**src/rtl/mandelbrot_pkg.sv**
```systemverilog
// Shared types and width-derived constants for the escape-time engine.
// Helpers take the operand width so per-instance parameters stay the single source of truth.
package mandelbrot_pkg;

  typedef enum logic [1:0] {
    S_IDLE = 2'd0,
    S_ITER = 2'd1,
    S_DONE = 2'd2
  } state_t;

  // Fraction bits of the Q2.(w-2) operand format.
  function automatic int frac_of(input int w);
    return w - 2;
  endfunction

  // |z|^2 escape threshold (4.0) expressed at the product scale.
  function automatic logic [63:0] esc_limit_of(input int w);
    return 64'd4 << (2 * (w - 2));
  endfunction

endpackage

```
**src/rtl/mandelbrot_step_ext.sv**
```systemverilog
// One combinational z = z^2 + c step with escape (|z|^2 > 4) and range-overflow detection.
// Stateless so it can be replicated per lane.
module mandelbrot_step_ext
  import mandelbrot_pkg::*;
#(
  parameter int WIDTH = 8
) (
  input  logic [WIDTH-1:0] i_zr,
  input  logic [WIDTH-1:0] i_zi,
  input  logic [WIDTH-1:0] i_cr,
  input  logic [WIDTH-1:0] i_ci,
  output logic [WIDTH-1:0] o_nzr,
  output logic [WIDTH-1:0] o_nzi,
  output logic             o_size,
  output logic             o_ovf
);

  localparam int FRAC = frac_of(WIDTH);
  localparam int PW   = 2 * WIDTH;
  localparam int XW   = 2 * WIDTH + 2;
  localparam logic [PW:0] ESC_LIMIT = (PW + 1)'(esc_limit_of(WIDTH));

  logic signed [PW-1:0] w_zr_x, w_zi_x;
  logic signed [PW-1:0] w_m1, w_m2, w_m3;
  logic signed [XW-1:0] w_m1_x, w_m2_x, w_m3_x, w_cr_x, w_ci_x;
  logic signed [XW-1:0] w_nzr_x, w_nzi_x;
  logic [PW:0]          w_mag;
  logic [XW-WIDTH:0]    w_hi_r, w_hi_i;

  assign w_zr_x = {{WIDTH{i_zr[WIDTH-1]}}, i_zr};
  assign w_zi_x = {{WIDTH{i_zi[WIDTH-1]}}, i_zi};

  assign w_m1 = w_zr_x * w_zr_x;
  assign w_m2 = w_zi_x * w_zi_x;
  assign w_m3 = w_zr_x * w_zi_x;

  assign w_m1_x = {{2{w_m1[PW-1]}}, w_m1};
  assign w_m2_x = {{2{w_m2[PW-1]}}, w_m2};
  assign w_m3_x = {{2{w_m3[PW-1]}}, w_m3};
  assign w_cr_x = {{(XW-WIDTH){i_cr[WIDTH-1]}}, i_cr};
  assign w_ci_x = {{(XW-WIDTH){i_ci[WIDTH-1]}}, i_ci};

  // Arithmetic shifts floor toward -inf, matching the reference model.
  assign w_nzr_x = ((w_m1_x - w_m2_x) >>> FRAC) + w_cr_x;
  assign w_nzi_x = ((w_m3_x <<< 1) >>> FRAC) + w_ci_x;

  // Squares are non-negative, so an unsigned sum one bit wider cannot wrap.
  assign w_mag  = {1'b0, w_m1} + {1'b0, w_m2};
  assign o_size = (w_mag > ESC_LIMIT);

  assign w_hi_r = w_nzr_x[XW-1:WIDTH-1];
  assign w_hi_i = w_nzi_x[XW-1:WIDTH-1];
  assign o_ovf  = !((&w_hi_r) | ~(|w_hi_r)) | !((&w_hi_i) | ~(|w_hi_i));

  assign o_nzr = w_nzr_x[WIDTH-1:0];
  assign o_nzi = w_nzi_x[WIDTH-1:0];

endmodule

```
**src/rtl/mandelbrot_iter_engine.sv**
```systemverilog
// Per-pixel escape-time engine: accepts a point, iterates one step per clock,
// and holds the count/escape result until the colour mapper takes it.
module mandelbrot_iter_engine
  import mandelbrot_pkg::*;
#(
  parameter int WIDTH      = 8,
  parameter int ITER_WIDTH = 8
) (
  input  logic                  clk,
  input  logic                  rst_n,
  input  logic                  clear,
  input  logic                  julia_en,
  input  logic [WIDTH-1:0]      julia_cr,
  input  logic [WIDTH-1:0]      julia_ci,
  input  logic [ITER_WIDTH-1:0] max_iter,
  input  logic                  in_valid,
  output logic                  in_ready,
  input  logic [WIDTH-1:0]      in_pr,
  input  logic [WIDTH-1:0]      in_pi,
  output logic                  out_valid,
  input  logic                  out_ready,
  output logic [ITER_WIDTH-1:0] out_count,
  output logic                  out_escaped
);

  state_t                r_state, w_next;
  logic [WIDTH-1:0]      r_zr, r_zi, r_cr, r_ci;
  logic [ITER_WIDTH-1:0] r_iter, r_max;
  logic [ITER_WIDTH-1:0] r_count;
  logic                  r_escaped;

  logic [WIDTH-1:0]      w_nzr, w_nzi;
  logic                  w_size, w_ovf, w_exit, w_last, w_accept;

  mandelbrot_step_ext #(.WIDTH(WIDTH)) u_step (
    .i_zr   (r_zr),
    .i_zi   (r_zi),
    .i_cr   (r_cr),
    .i_ci   (r_ci),
    .o_nzr  (w_nzr),
    .o_nzi  (w_nzi),
    .o_size (w_size),
    .o_ovf  (w_ovf)
  );

  assign in_ready    = (r_state == S_IDLE);
  assign out_valid   = (r_state == S_DONE);
  assign out_count   = r_count;
  assign out_escaped = r_escaped;

  assign w_accept = in_valid & in_ready;
  assign w_exit   = w_size | w_ovf;
  assign w_last   = (({1'b0, r_iter} + (ITER_WIDTH + 1)'(1)) == {1'b0, r_max});

  always_ff @(posedge clk or negedge rst_n) begin
    if (!rst_n) r_state <= S_IDLE;
    else        r_state <= w_next;
  end

  always_comb begin
    w_next = r_state;
    case (r_state)
      S_IDLE: if (w_accept) w_next = (max_iter == '0) ? S_DONE : S_ITER;
      S_ITER: if (w_exit || w_last) w_next = S_DONE;
      S_DONE: if (out_ready) w_next = S_IDLE;
      default: w_next = S_IDLE;
    endcase
    // Abort wins over every transition, including a completing handshake.
    if (clear) w_next = S_IDLE;
  end

  always_ff @(posedge clk or negedge rst_n) begin
    if (!rst_n) begin
      r_zr      <= '0;
      r_zi      <= '0;
      r_cr      <= '0;
      r_ci      <= '0;
      r_iter    <= '0;
      r_max     <= '0;
      r_count   <= '0;
      r_escaped <= 1'b0;
    end else if (!clear) begin
      case (r_state)
        S_IDLE: if (w_accept) begin
          if (julia_en) begin
            r_zr <= in_pr;
            r_zi <= in_pi;
            r_cr <= julia_cr;
            r_ci <= julia_ci;
          end else begin
            r_zr <= '0;
            r_zi <= '0;
            r_cr <= in_pr;
            r_ci <= in_pi;
          end
          r_iter <= '0;
          r_max  <= max_iter;
          if (max_iter == '0) begin
            r_count   <= '0;
            r_escaped <= 1'b0;
          end
        end
        S_ITER: begin
          if (w_exit) begin
            r_count   <= r_iter;
            r_escaped <= 1'b1;
          end else if (w_last) begin
            r_count   <= r_max;
            r_escaped <= 1'b0;
          end else begin
            r_zr   <= w_nzr;
            r_zi   <= w_nzi;
            r_iter <= r_iter + ITER_WIDTH'(1);
          end
        end
        default: ;
      endcase
    end
  end

endmodule
```
**config.mk**
```make
export PLATFORM = ihp-sg13g2
export DESIGN_NAME = mandelbrot_iter_engine
export DESIGN_NICKNAME = d
export VERILOG_FILES = /design/src/rtl/mandelbrot_pkg.sv /design/src/rtl/mandelbrot_step_ext.sv /design/src/rtl/mandelbrot_iter_engine.sv
export SDC_FILE = /design/constraint.sdc
export NUM_CORES = 1
export LEC_CHECK = 0
export BUFFER_PORTS_ARGS = -buffer_cell sg13g2_buf_2
export CORE_MARGIN = 25
export CORE_UTILIZATION = 35
export CTS_BUF_LIST = sg13g2_buf_4
export DETAILED_ROUTE_END_ITERATION = 8
export GPL_TIMING_DRIVEN = 0
export HOLD_SLACK_MARGIN = 0.08
export PLACE_DENSITY_LB_ADDON = 0.05
export SLEW_MARGIN = 20
export SYNTH_ARGS = -nofsm -noshare
export SYNTH_HDL_FRONTEND = slang
export SYNTH_SLANG_ARGS = --single-unit
```
**constraint.sdc**
```tcl
create_clock -name clk -period 4.3 [get_ports clk]
set_input_delay 1.075 -clock clk [delete_from_list [all_inputs] [get_ports clk]]
set_output_delay 1.075 -clock clk [all_outputs]
set_load 0.005 [all_outputs]
```
**ihp-sg13g2_excerpts/config.mk**
```make
# From ihp-sg13g2/config.mk (excerpt)
# The design's config.mk overrides what is set with ?=.
export DONT_USE_CELLS += \
sg13g2_lgcp_1 \
sg13g2_sighold \
sg13g2_slgcp_1 \
sg13g2_dfrbp_2
export MIN_ROUTING_LAYER    ?= Metal2
export MAX_ROUTING_LAYER    ?= Metal5
```
**ihp-sg13g2_excerpts/tech.lef**
```lef
# From ihp-sg13g2/lef/sg13g2_tech.lef (excerpt)
LAYER Metal1
  TYPE ROUTING ;
  DIRECTION HORIZONTAL ;
  PITCH 0.42 ;
  WIDTH 0.16 ;
END Metal1
LAYER Metal2
  TYPE ROUTING ;
  DIRECTION VERTICAL ;
  PITCH 0.48 ;
  WIDTH 0.20 ;
END Metal2
LAYER Metal3
  TYPE ROUTING ;
  DIRECTION HORIZONTAL ;
  PITCH 0.42 ;
  WIDTH 0.20 ;
END Metal3
LAYER Metal4
  TYPE ROUTING ;
  DIRECTION VERTICAL ;
  PITCH 0.48 ;
  WIDTH 0.20 ;
END Metal4
LAYER Metal5
  TYPE ROUTING ;
  DIRECTION HORIZONTAL ;
  PITCH 0.42 ;
  WIDTH 0.20 ;
END Metal5
# From ihp-sg13g2/lef/sg13g2_stdcell.lef (excerpt)
SITE CoreSite
  CLASS CORE ;
  SIZE 0.48 BY 3.78 ;
END CoreSite
```
**ihp-sg13g2_excerpts/setRC.tcl**
```tcl
# From ihp-sg13g2/setRC.tcl (excerpt)
# Resistance in kohm and capacitance in pF, per um of wire. Final timing uses extracted values instead.
set_layer_rc -layer Metal2 -resistance 2.53519E-03 -capacitance 1.69121E-04
set_layer_rc -layer Metal3 -resistance 1.54329E-03 -capacitance 1.82832E-04
set_layer_rc -layer Metal4 -resistance 6.31424E-04 -capacitance 1.66454E-04
set_layer_rc -layer Metal5 -resistance 6.84051E-04 -capacitance 8.57431E-05
set_wire_rc -signal -resistance 2.07259E-03 -capacitance 1.73072E-04
set_wire_rc -clock -resistance 2.48603E-03 -capacitance 1.44812E-04
```
**ihp-sg13g2_excerpts/cells.lib**
```liberty
/* An excerpt, not the whole library; the values are those that the flow read. Cells: for some kinds
   of gate, the type with the most instances after synthesis (run 1). Some cells of the worst setup
   path after layout (run 1) are included. Delay tables are given for some arcs of that path, cut to
   the rows and columns near its slews and loads. Other cells, attributes and tables are omitted. */
/* ihp-sg13g2/lib/sg13g2_stdcell_typ_1p20V_25C.lib */
library (sg13g2_stdcell_typ_1p20V_25C) {
  delay_model : table_lookup;
  capacitive_load_unit (1,pf);
  leakage_power_unit : "1pW";
  time_unit : "1ns";
  voltage_unit : "1V";
  nom_temperature : 25;
  nom_voltage : 1.2;
  operating_conditions (sg13g2_stdcell_typ_1p20V_25C) {
    process : 1;
    temperature : 25;
    voltage : 1.2;
  }
  lu_table_template (TIMING_DELAY_7x7ds1) {
    variable_1 : input_net_transition;
    variable_2 : total_output_net_capacitance;
  }
  cell (sg13g2_and2_1) {
    area : 9.072;
    pin (X) {
      direction : "output";
      function : "(A*B)";
      timing () {
        related_pin : "A";
        timing_sense : positive_unate;
        timing_type : combinational;
        cell_fall (TIMING_DELAY_7x7ds1) {
          index_1 ("0.0186, 0.0966");
          index_2 ("0.001, 0.0234, 0.039");
          values ( \
            "0.0563805, 0.112298, 0.147222", \
            "0.0899375, 0.147249, 0.182314" \
          );
        }
      }
    }
    pin (A) {
      direction : "input";
      capacitance : 0.00254256;
    }
    pin (B) {
      direction : "input";
      capacitance : 0.00253612;
    }
  }
  cell (sg13g2_buf_4) {
    area : 14.5152;
    pin (X) {
      direction : "output";
      function : "A";
      timing () {
        related_pin : "A";
        timing_sense : positive_unate;
        timing_type : combinational;
        cell_rise (TIMING_DELAY_7x7ds1) {
          index_1 ("0.0186, 0.0966, 0.174, 0.3294");
          index_2 ("0.001, 0.0936");
          values ( \
            "0.0708627, 0.146472", \
            "0.112562, 0.189354", \
            "0.142069, 0.221334", \
            "0.186016, 0.270647" \
          );
        }
      }
    }
    pin (A) {
      direction : "input";
      capacitance : 0.00370215;
    }
  }
  cell (sg13g2_dfrbpq_1) {
    area : 48.9888;
    pin (Q) {
      direction : "output";
      function : "IQ";
      timing () {
        related_pin : "CLK";
        timing_sense : non_unate;
        timing_type : rising_edge;
        cell_rise (TIMING_DELAY_7x7ds1) {
          index_1 ("0.0186, 0.0966");
          index_2 ("0.001, 0.0234");
          values ( \
            "0.156312, 0.221556", \
            "0.193883, 0.259702" \
          );
        }
      }
    }
    pin (CLK) {
      direction : "input";
      capacitance : 0.00276968;
    }
    pin (D) {
      direction : "input";
      capacitance : 0.00141962;
    }
    pin (RESET_B) {
      direction : "input";
      capacitance : 0.00508666;
    }
    ff (IQ,IQN) {
      clear : "RESET_B'";
      clocked_on : "CLK";
      next_state : "D";
    }
  }
  cell (sg13g2_nand2_1) {
    area : 7.2576;
    cell_leakage_power : 81.2456;
    pin (Y) {
      direction : "output";
      function : "!(A*B)";
    }
    pin (A) {
      direction : "input";
      capacitance : 0.00288593;
    }
    pin (B) {
      direction : "input";
      capacitance : 0.00297812;
    }
  }
  cell (sg13g2_nor3_1) {
    area : 9.072;
    pin (Y) {
      direction : "output";
      function : "!(A+B+C)";
      timing () {
        related_pin : "A";
        timing_sense : negative_unate;
        timing_type : combinational;
        cell_rise (TIMING_DELAY_7x7ds1) {
          index_1 ("0.0186, 0.0966");
          index_2 ("0.001, 0.0234");
          values ( \
            "0.0767666, 0.275602", \
            "0.10234, 0.302984" \
          );
        }
      }
    }
    pin (A) {
      direction : "input";
      capacitance : 0.00301098;
    }
    pin (B) {
      direction : "input";
      capacitance : 0.00302226;
    }
    pin (C) {
      direction : "input";
      capacitance : 0.00289876;
    }
  }
  cell (sg13g2_o21ai_1) {
    area : 9.072;
    cell_leakage_power : 126.64;
    pin (Y) {
      direction : "output";
      function : "!((A1+A2)*B1)";
      timing () {
        related_pin : "A1";
        timing_sense : negative_unate;
        timing_type : combinational;
        cell_fall (TIMING_DELAY_7x7ds1) {
          index_1 ("0.0186, 0.0966");
          index_2 ("0.001, 0.0234, 0.039");
          values ( \
            "0.0463427, 0.141384, 0.206096", \
            "0.0732122, 0.176555, 0.241735" \
          );
        }
      }
    }
    pin (A1) {
      direction : "input";
      capacitance : 0.00337155;
    }
    pin (A2) {
      direction : "input";
      capacitance : 0.0033406;
    }
    pin (B1) {
      direction : "input";
      capacitance : 0.00320963;
    }
  }
  cell (sg13g2_or2_1) {
    area : 9.072;
    pin (X) {
      direction : "output";
      function : "(A+B)";
      timing () {
        related_pin : "B";
        timing_sense : positive_unate;
        timing_type : combinational;
        cell_rise (TIMING_DELAY_7x7ds1) {
          index_1 ("0.174, 0.3294");
          index_2 ("0.001, 0.0234");
          values ( \
            "0.107793, 0.174958", \
            "0.137422, 0.208057" \
          );
        }
      }
    }
    pin (A) {
      direction : "input";
      capacitance : 0.00246875;
    }
    pin (B) {
      direction : "input";
      capacitance : 0.00229712;
    }
  }
  cell (sg13g2_xnor2_1) {
    area : 14.5152;
    cell_leakage_power : 194.767;
    pin (Y) {
      direction : "output";
      function : "!(A^B)";
    }
    pin (A) {
      direction : "input";
      capacitance : 0.00562179;
    }
    pin (B) {
      direction : "input";
      capacitance : 0.00508831;
    }
  }
}
```
**Cells and area after synthesis (run 1), for the excerpt's cell types**

Cells by type:

| cell | count | total area (sq um) |
|---|---|---|
| o21ai_1 | 254 | 2,304.3 |
| nand2_1 | 235 | 1,705.5 |
| xnor2_1 | 177 | 2,569.2 |
| nor3_1 | 61 | 553.4 |
| dfrbpq_1 | 59 | 2,890.3 |
| and2_1 | 53 | 480.8 |
| buf_4 | 39 | 566.1 |
| or2_1 | 37 | 335.7 |
| types not in the excerpt (31) | 1,094 | 11,709.9 |
| all cells | 2,009 | 23,115.3 |

**Worst setup path after layout (run 1), arc by arc**

With extracted wires. A load is pins plus wire; the timer also models wire resistance, so a delay can differ from the table's value at that load.

- Kind: reg-to-reg
- Launch clock arrival: 0.2915 ns

Arc by arc:

| cell | timing arc | edges | wire delay to the input (ns) | input slew (ns) | fanout | output load (pF) | cell delay (ns) |
|---|---|---|---|---|---|---|---|
| dfrbpq_1 | CLK -> Q | rise -> rise | 0.0000 | 0.0406 | 1 | 0.0051 | 0.1789 |
| buf_4 | A -> X | rise -> rise | 0.0001 | 0.0318 | 5 | 0.0456 | 0.1133 |
| buf_8 | A -> X | rise -> rise | 0.0026 | 0.0607 | 3 | 0.0196 | 0.0836 |
| buf_4 | A -> X | rise -> rise | 0.0001 | 0.0249 | 8 | 0.0467 | 0.1113 |
| buf_8 | A -> X | rise -> rise | 0.0002 | 0.0612 | 3 | 0.0280 | 0.0870 |
| buf_4 | A -> X | rise -> rise | 0.0007 | 0.0286 | 3 | 0.0206 | 0.0922 |
| buf_8 | A -> X | rise -> rise | 0.0001 | 0.0369 | 8 | 0.0606 | 0.0868 |
| buf_1 | A -> X | rise -> rise | 0.0033 | 0.0429 | 3 | 0.0208 | 0.1181 |
| buf_4 | A -> X | rise -> rise | 0.0002 | 0.0921 | 8 | 0.0490 | 0.1495 |
| buf_4 | A -> X | rise -> rise | 0.0008 | 0.0651 | 3 | 0.0420 | 0.1291 |
| buf_4 | A -> X | rise -> rise | 0.0002 | 0.0577 | 8 | 0.0609 | 0.1404 |
| o21ai_1 | A1 -> Y | rise -> fall | 0.0016 | 0.0758 | 1 | 0.0036 | 0.0780 |
| [15 not listed] | n/a | n/a | n/a | n/a | n/a | n/a | n/a |
| buf_4 | A -> X | rise -> rise | 0.0004 | 0.1498 | 8 | 0.0373 | 0.1633 |
| a221oi_1 | A1 -> Y | rise -> fall | 0.0005 | 0.0563 | 1 | 0.0039 | 0.0822 |
| nor3_1 | A -> Y | fall -> rise | 0.0000 | 0.0826 | 1 | 0.0057 | 0.1400 |
| nand3_1 | C -> Y | rise -> fall | 0.0001 | 0.1105 | 1 | 0.0033 | 0.1006 |
| and2_1 | A -> X | fall -> fall | 0.0000 | 0.0688 | 1 | 0.0127 | 0.1076 |
| buf_2 | A -> X | fall -> fall | 0.0002 | 0.0491 | 3 | 0.0155 | 0.0948 |
| nor4_2 | B -> Y | fall -> rise | 0.0001 | 0.0364 | 2 | 0.0186 | 0.2180 |
| or2_1 | B -> X | rise -> rise | 0.0002 | 0.2130 | 1 | 0.0093 | 0.1403 |
| buf_8 | A -> X | rise -> rise | 0.0000 | 0.0526 | 4 | 0.0384 | 0.0869 |
| buf_16 | A -> X | rise -> rise | 0.0006 | 0.0327 | 3 | 0.0436 | 0.0710 |
| buf_16 | A -> X | rise -> rise | 0.0005 | 0.0249 | 8 | 0.0750 | 0.0731 |
| mux2_2 | S -> X | rise -> fall | 0.0020 | 0.0317 | 1 | 0.0034 | 0.1696 |

- Arrival: 4.5623 ns
- Required time: 4.4768 ns
- Slack: -0.0855 ns

==> flow_summary_export.csv, run 1 <==
group,metric,value,unit
grt,grt_max_degree,17,
die,core,64900,um2
grt,grt_usage,0.104,
run_status,status,"finished, violations left",
logic_synthesis,syn-cell-area,23100,um2
logic_synthesis,yosys_warnings,1,
placed_design,place_area,24500,um2
placed_design,place.gp.congestion,0.493,
run_status,violations,"fanout limit, setup timing",
worst_hold_path,hp-class,"reg -> reg",
layout,final.fill_count,4336,
critical_path,startpoint_type,"flip-flop",
cts,clock-sinks,59,
critical_path,cp_slowest_cell,"nor4_2",
logic_synthesis,synth.area.top_cells,"dfrbpq_1, xnor2_1, o21ai_1, nand2_1, a21oi_1",
drt,drc_errors,0,
sta,maxSlewHeadroom,0.864,
critical_path,cp_max_fo,8,
drt,num_vias,15500,
die,io_pins,57,
grt,grt_first_pass_wirelength,111000,um
drt,dr.pass1.iters,5,
sta,final_max_slew_viol_count,0,
layout,fin_area,27900,um2
grt,grt_antenna_before_repair,0,
logic_synthesis,avgSynthCellArea,11.5,um2
grt,grt_pass1_vias,15200,
logic_synthesis,synth.distinct_cells,39,
logic_synthesis,ys_seq_elements,59,
sta,fmax,228,MHz
logic_synthesis,synth-simple-area-share,0.300,
logic_synthesis,syn_nets,2055,
die,die_h,307,um
critical_path,crit_top_cell,"buf_1",
layout,area_growth,20.8,%
drt,wire_per_inst,31.8,um
drt,drt-total-wl,75800,um
sta,drv_fanout,1,
sta,hold_viol,0,
sta,fin_crit,4.39,ns
cts,clock_latency,0.30,ns
layout,nets,2428,
placed_design,dp_hpwl,61700,um
sta,setup_viol,15,
logic_synthesis,ys_seq_area_frac,0.125,
cts,root_buffer,"buf_4",
die,start_util,0.356,
die,die_x,307,um
cts,h-tree-depth,4,
critical_path,path_class,"reg -> reg",
logic_synthesis,synthXorXnorAreaFrac,0.150,
logic_synthesis,synth_compound_area_frac,0.236,
cts,cts_tree,"built",
logic_synthesis,synth_comb_area_leader,"simple AND/OR/NAND/NOR gates",
sta,skew,0.0150,ns
layout,diodes,0,
cts,clockBufferDepth,2,
critical_path,end_kind,"flip-flop",
die,die_area,94200,um2
job,maxCapViolCount,0,
cts,cts-buffers-inserted,17,
logic_synthesis,synthDominantCellAreaShare,0.125,
drt,postRouteAntennaNets,0,
die,well_tap_count,0,
sta,tightest_slew,0.340,ns
cts,cts.clk_slew.worst_paths,0.04,ns
sta,fin_crit_sh,1.02,
critical_path,cp.required,4.48,ns
logic_synthesis,synth_largest_area_cell,"dfrbpq_1",
critical_path,arrival,4.56,ns
cts,hold_buffers,0,
grt,grt_overflow_total,0,
logic_synthesis,synth_mux_area_frac,0.0562,
drt,post_drt_via_cell_ratio,6.51,
placed_design,io_buffers,55,
sta,layout_setup_ws,-0.0855,ns
critical_path,critical_path.max_stage_delay,0.22,ns
die,row_count,67,
logic_synthesis,synthCells,2009,
drt,drtIter0Drc,1129,
layout,layout-drive-gt1-share,0.172,
sta,fin_hold_ws,0.295,ns
sta,rsz0062_at_grt,"yes",
stage by stage:
stage	setup slack [ns]	TNS, ns	utilization	instances
after global placement	-0.852	-24.71	0.364	2064
after detailed placement	-1.97	-60.55	0.377	2185
final	-0.0855	-0.826	0.430	2385
after floorplan	0.617	0	-	2009
after global routing	-0.353	-9.88	0.430	2385
after CTS	-0.0168	-0.0488	0.426	2363
cells by family after synthesis:
| group | Yosys count |
|---|---|
| AND/OR/NAND/NOR | 800 |
| AO/OA/AOI/OAI | 541 |
| buffers and inverters | 300 |
| XOR/XNOR | 239 |
| multiplexers | 70 |
| flip-flops | 59 |
cells in the mapped netlist, drive strengths merged:
| master | number |
|---|---|
| nor3 | 62 |
| mux2 | 69 |
| or3 | 12 |
| or2 | 37 |
| dfrbpq | 59 |
| nand4 | 29 |
| dlygate4sd2 | 1 |
| nor2b | 54 |
| and3 | 14 |
| and2 | 53 |
| inv | 58 |
| nand2 | 236 |
| nor4 | 19 |
| or4 | 5 |
| xor2 | 62 |
| and4 | 10 |
| nor2 | 136 |
| nand3b | 11 |
| a21oi | 140 |
| mux4 | 1 |
| buf | 241 |
| a21o | 50 |
| nand2b | 46 |
| nand3 | 76 |
| a22oi | 53 |
| a221oi | 44 |
| o21ai | 254 |
| xnor2 | 177 |
layout by cell type, fill, tap and decap left out, drive strengths merged, types with 29 or more instances in the layout:
| master | instances |
|---|---|
| inv | 63 |
| buf | 612 |
| dfrbpq | 59 |
| nand4 | 29 |
| nor2 | 136 |
| o21ai | 254 |
| nand2b | 46 |
| nor2b | 54 |
| a21oi | 140 |
| nand3 | 76 |
| a221oi | 44 |
| xnor2 | 177 |
| mux2 | 69 |
| nor3 | 62 |
| nand2 | 236 |
| a22oi | 53 |
| or2 | 37 |
| xor2 | 62 |
| and2 | 53 |
| a21o | 50 |
flip-flops by register name, summed over array words and instances, names as in the netlist:
signal / cells
r_cr: 8
r_iter: 8
r_max: 8
out_escaped: 1
r_zr: 8
out_count: 8
r_state: 2
r_ci: 8
r_zi: 8
metal layers:
metal,track usage,share of wire,routed length (um)
Metal5,0,0.0014,104
Metal4,0.00454,0.063,4810
Metal3,0.172,0.46,34600
Metal2,0.245,0.48,36300
timing repair:
item                       in CTS  in global routing
pin swaps                     112                 40
setup endpoints to repair      35                 35
gates resized for setup       304                 18
setup buffers                 160                 22
worst paths after layout:
kind / from / endpoint / slack [ns] / depth (start not counted)
max: r_zr[6] / r_zr[4] / -0.09 / 38
min: out_escaped / out_escaped / 0.30 / 2
max reg2reg: r_zr[6] / r_zr[4] / -0.09 / 38
min reg2reg: out_escaped / out_escaped / 0.30 / 2
max in group asynchronous: rst_n / out_escaped / 2.24 / 5
min in group asynchronous: rst_n / r_cr[7] / 1.41 / 3
critical path: cells and delay by family, from the launching register on:
family	cells	cell delay [ns]
AOI/OAI and AO/OA	4	0.37
and+or+nand+nor	6	0.84
xor gates and xnor gates	4	0.59
muxes	1	0.17
DFF	1	0.18
buffers and inverters	23	2.10
final cells by class:
type | count | area (um2) | share of cell area
clock inverters | 5 | 27.2 | 0.000975
clock buffers | 17 | 247 | 0.00884
flip-flops and latches | 59 | 2890 | 0.104
plain buffers | 238 | 3070 | 0.110
repair buffers | 358 | 3930 | 0.141
inverters | 58 | 337 | 0.0121
multi-input cells | 1650 | 17400 | 0.624
Power of run 1 is not shown: default switching activity piles up to over one toggle a cycle in this logic, so the estimate is an artifact.
==> inputs of run 2 (changes only) <==
--- a/config.mk
+++ b/config.mk
@@ -6,6 +6,8 @@
 export NUM_CORES = 1
 export LEC_CHECK = 0
 export BUFFER_PORTS_ARGS = -buffer_cell sg13g2_buf_2
+export CELL_PAD_IN_SITES_DETAIL_PLACEMENT = 1
+export CELL_PAD_IN_SITES_GLOBAL_PLACEMENT = 1
 export CORE_MARGIN = 25
 export CORE_UTILIZATION = 35
 export CTS_BUF_LIST = sg13g2_buf_4
==> flow_summary_export.csv, run 2 (synthesis results as in run 1) <==
group,metric,value,unit
cts,root_buffer,"buf_4",
critical_path,crit_path_start,"r_zi[1]",
placed_design,dp_hpwl,65500,um
layout,area_growth,22.5,%
drt,wire_per_inst,33.6,um
drt,num_vias,15800,
grt,grt_overflow_total,0,
critical_path,cp_slowest_cell,"a221oi_1",
cts,cts_tree,"built",
layout,layout_commonest_cell,"buf_1",
grt,grt_first_pass_wirelength,122000,um
grt,grt_pass1_vias,16100,
die,row_count,67,
die,die_x,307,um
die,core,64900,um2
drt,postRouteAntennaNets,0,
layout,layout-drive-gt1-share,0.173,
sta,rsz0062_at_grt,"yes",
critical_path,arrival,4.96,ns
sta,skew,0.0173,ns
sta,fin_crit_sh,1.12,
cts,h-tree-depth,4,
drt,drtIter0Drc,1081,
run_status,violations,"fanout limit, setup timing",
sta,fmax,209,MHz
sta,finalSetupTns,-14.68,ns
sta,maxSlewHeadroom,0.824,
layout,diodes,0,
sta,fin_crit,4.80,ns
sta,tightest_slew,0.441,ns
critical_path,end_kind,"flip-flop",
critical_path,crit_buf_inv,23,
die,io_pins,57,
grt,grt_antenna_before_repair,0,
worst_hold_path,hp-start,"out_count[6]",
drt,post_drt_via_cell_ratio,6.47,
sta,drv_fanout,1,
grt,grt_usage,0.113,
die,well_tap_count,0,
drt,drc_errors,0,
sta,layout_setup_ws,-0.496,ns
critical_path,crit_top_cell,"buf_1",
placed_design,place.gp.congestion,0.490,
sta,setup_viol,35,
critical_path,r2r_start,"r_zi[1]",
die,die_area,94200,um2
critical_path,path_class,"reg -> reg",
cts,cts-buffers-inserted,17,
die,start_util,0.356,
layout,final.fill_count,5011,
critical_path,startpoint_type,"flip-flop",
drt,drt-total-wl,82100,um
layout,layout_common_cells,"buf_1, o21ai_1, nand2_1, xnor2_1, buf_2",
critical_path,crit_family,"buffers and inverters",
worst_hold_path,hp-class,"reg -> reg",
cts,clock-sinks,59,
job,maxCapViolCount,0,
cts,hold_buffers,0,
sta,final_max_slew_viol_count,0,
run_status,status,"finished, violations left",
sta,hold_viol,0,
layout,nets,2484,
grt,grt_max_degree,17,
cts,cts.clk_slew.worst_paths,0.06,ns
die,die_h,307,um
critical_path,critical_path.max_stage_delay,0.35,ns
cts,clockBufferDepth,2,
critical_path,cp.required,4.46,ns
placed_design,io_buffers,55,
drt,dr.pass1.iters,5,
cts,clock_latency,0.30,ns
critical_path,cp_max_fo,8,
run 2: cell count changes in the layout (fill, tap and decap cells not counted), moves of 4 or more:
| cell | before | now |
|---|---|---|
| a21oi_1 | 117 | 122 |
| a21oi_2 | 23 | 18 |
| buf_1 | 277 | 327 |
| buf_16 | 13 | 4 |
| buf_2 | 149 | 145 |
| buf_8 | 85 | 104 |
run 2: layout make-up:
class                      instances  area (um2)  area share
inverter                          58         337      0.0119
sequential                        59        2900       0.102
multi-input combinational       1650       17400       0.616
clock inverter                     5        27.2    0.000961
timing repair buffer             418        4370       0.154
buffer                           234        3000       0.106
clock buffer                      17         247     0.00872
run 2: routing by layer:
| metal | GRT usage | wire length (um) |
|---|---|---|
| Metal5 | 0 | 53 |
| Metal3 | 0.178 | 35600 |
| Metal2 | 0.275 | 41200 |
| Metal4 | 0.00976 | 5220 |
run 2: final timing paths:
path	end	slack, ns	cells past startpoint
max	r_zr[1]	-0.50	40
min	out_count[6]	0.30	2
max reg2reg	r_zr[1]	-0.50	40
min reg2reg	out_count[6]	0.30	2
max in group asynchronous	r_max[6]	2.35	5
min in group asynchronous	r_ci[7]	1.36	3
run 2: worst reg2reg max path, delay by kind of cell (launching register included):
| family | cells | stage delay [ns] |
|---|---|---|
| buffers and inverters | 23 | 2.30 |
| AO/OA/AOI/OAI | 9 | 1.23 |
| AND/OR/NAND/NOR | 7 | 0.76 |
| flip-flops | 1 | 0.18 |
| XOR/XNOR | 1 | 0.18 |
run 2: stage by stage:
stage               area [um2]  instances  setup slack, ns  utilization  hold WS (ns)
floorplan                23100       2009            0.617            -         0.277
global placement         23600       2064           -0.844        0.364         0.283
detailed placement       24500       2186            -2.03        0.377         0.287
CTS                      28100       2434         0.000721        0.433         0.299
global route             28300       2441           -0.815        0.436         0.313
finish                   28300       2441           -0.496        0.436         0.296
run 2: timing repair:
action                                 4_1_cts  5_1_grt
pin swaps                                  130       15
endpoints found under the hold margin        0        0
setup buffers                              234       13
gates resized for setup                    312       21
setup endpoints to repair                   35       35
Power of run 2 is left out for the same reason.
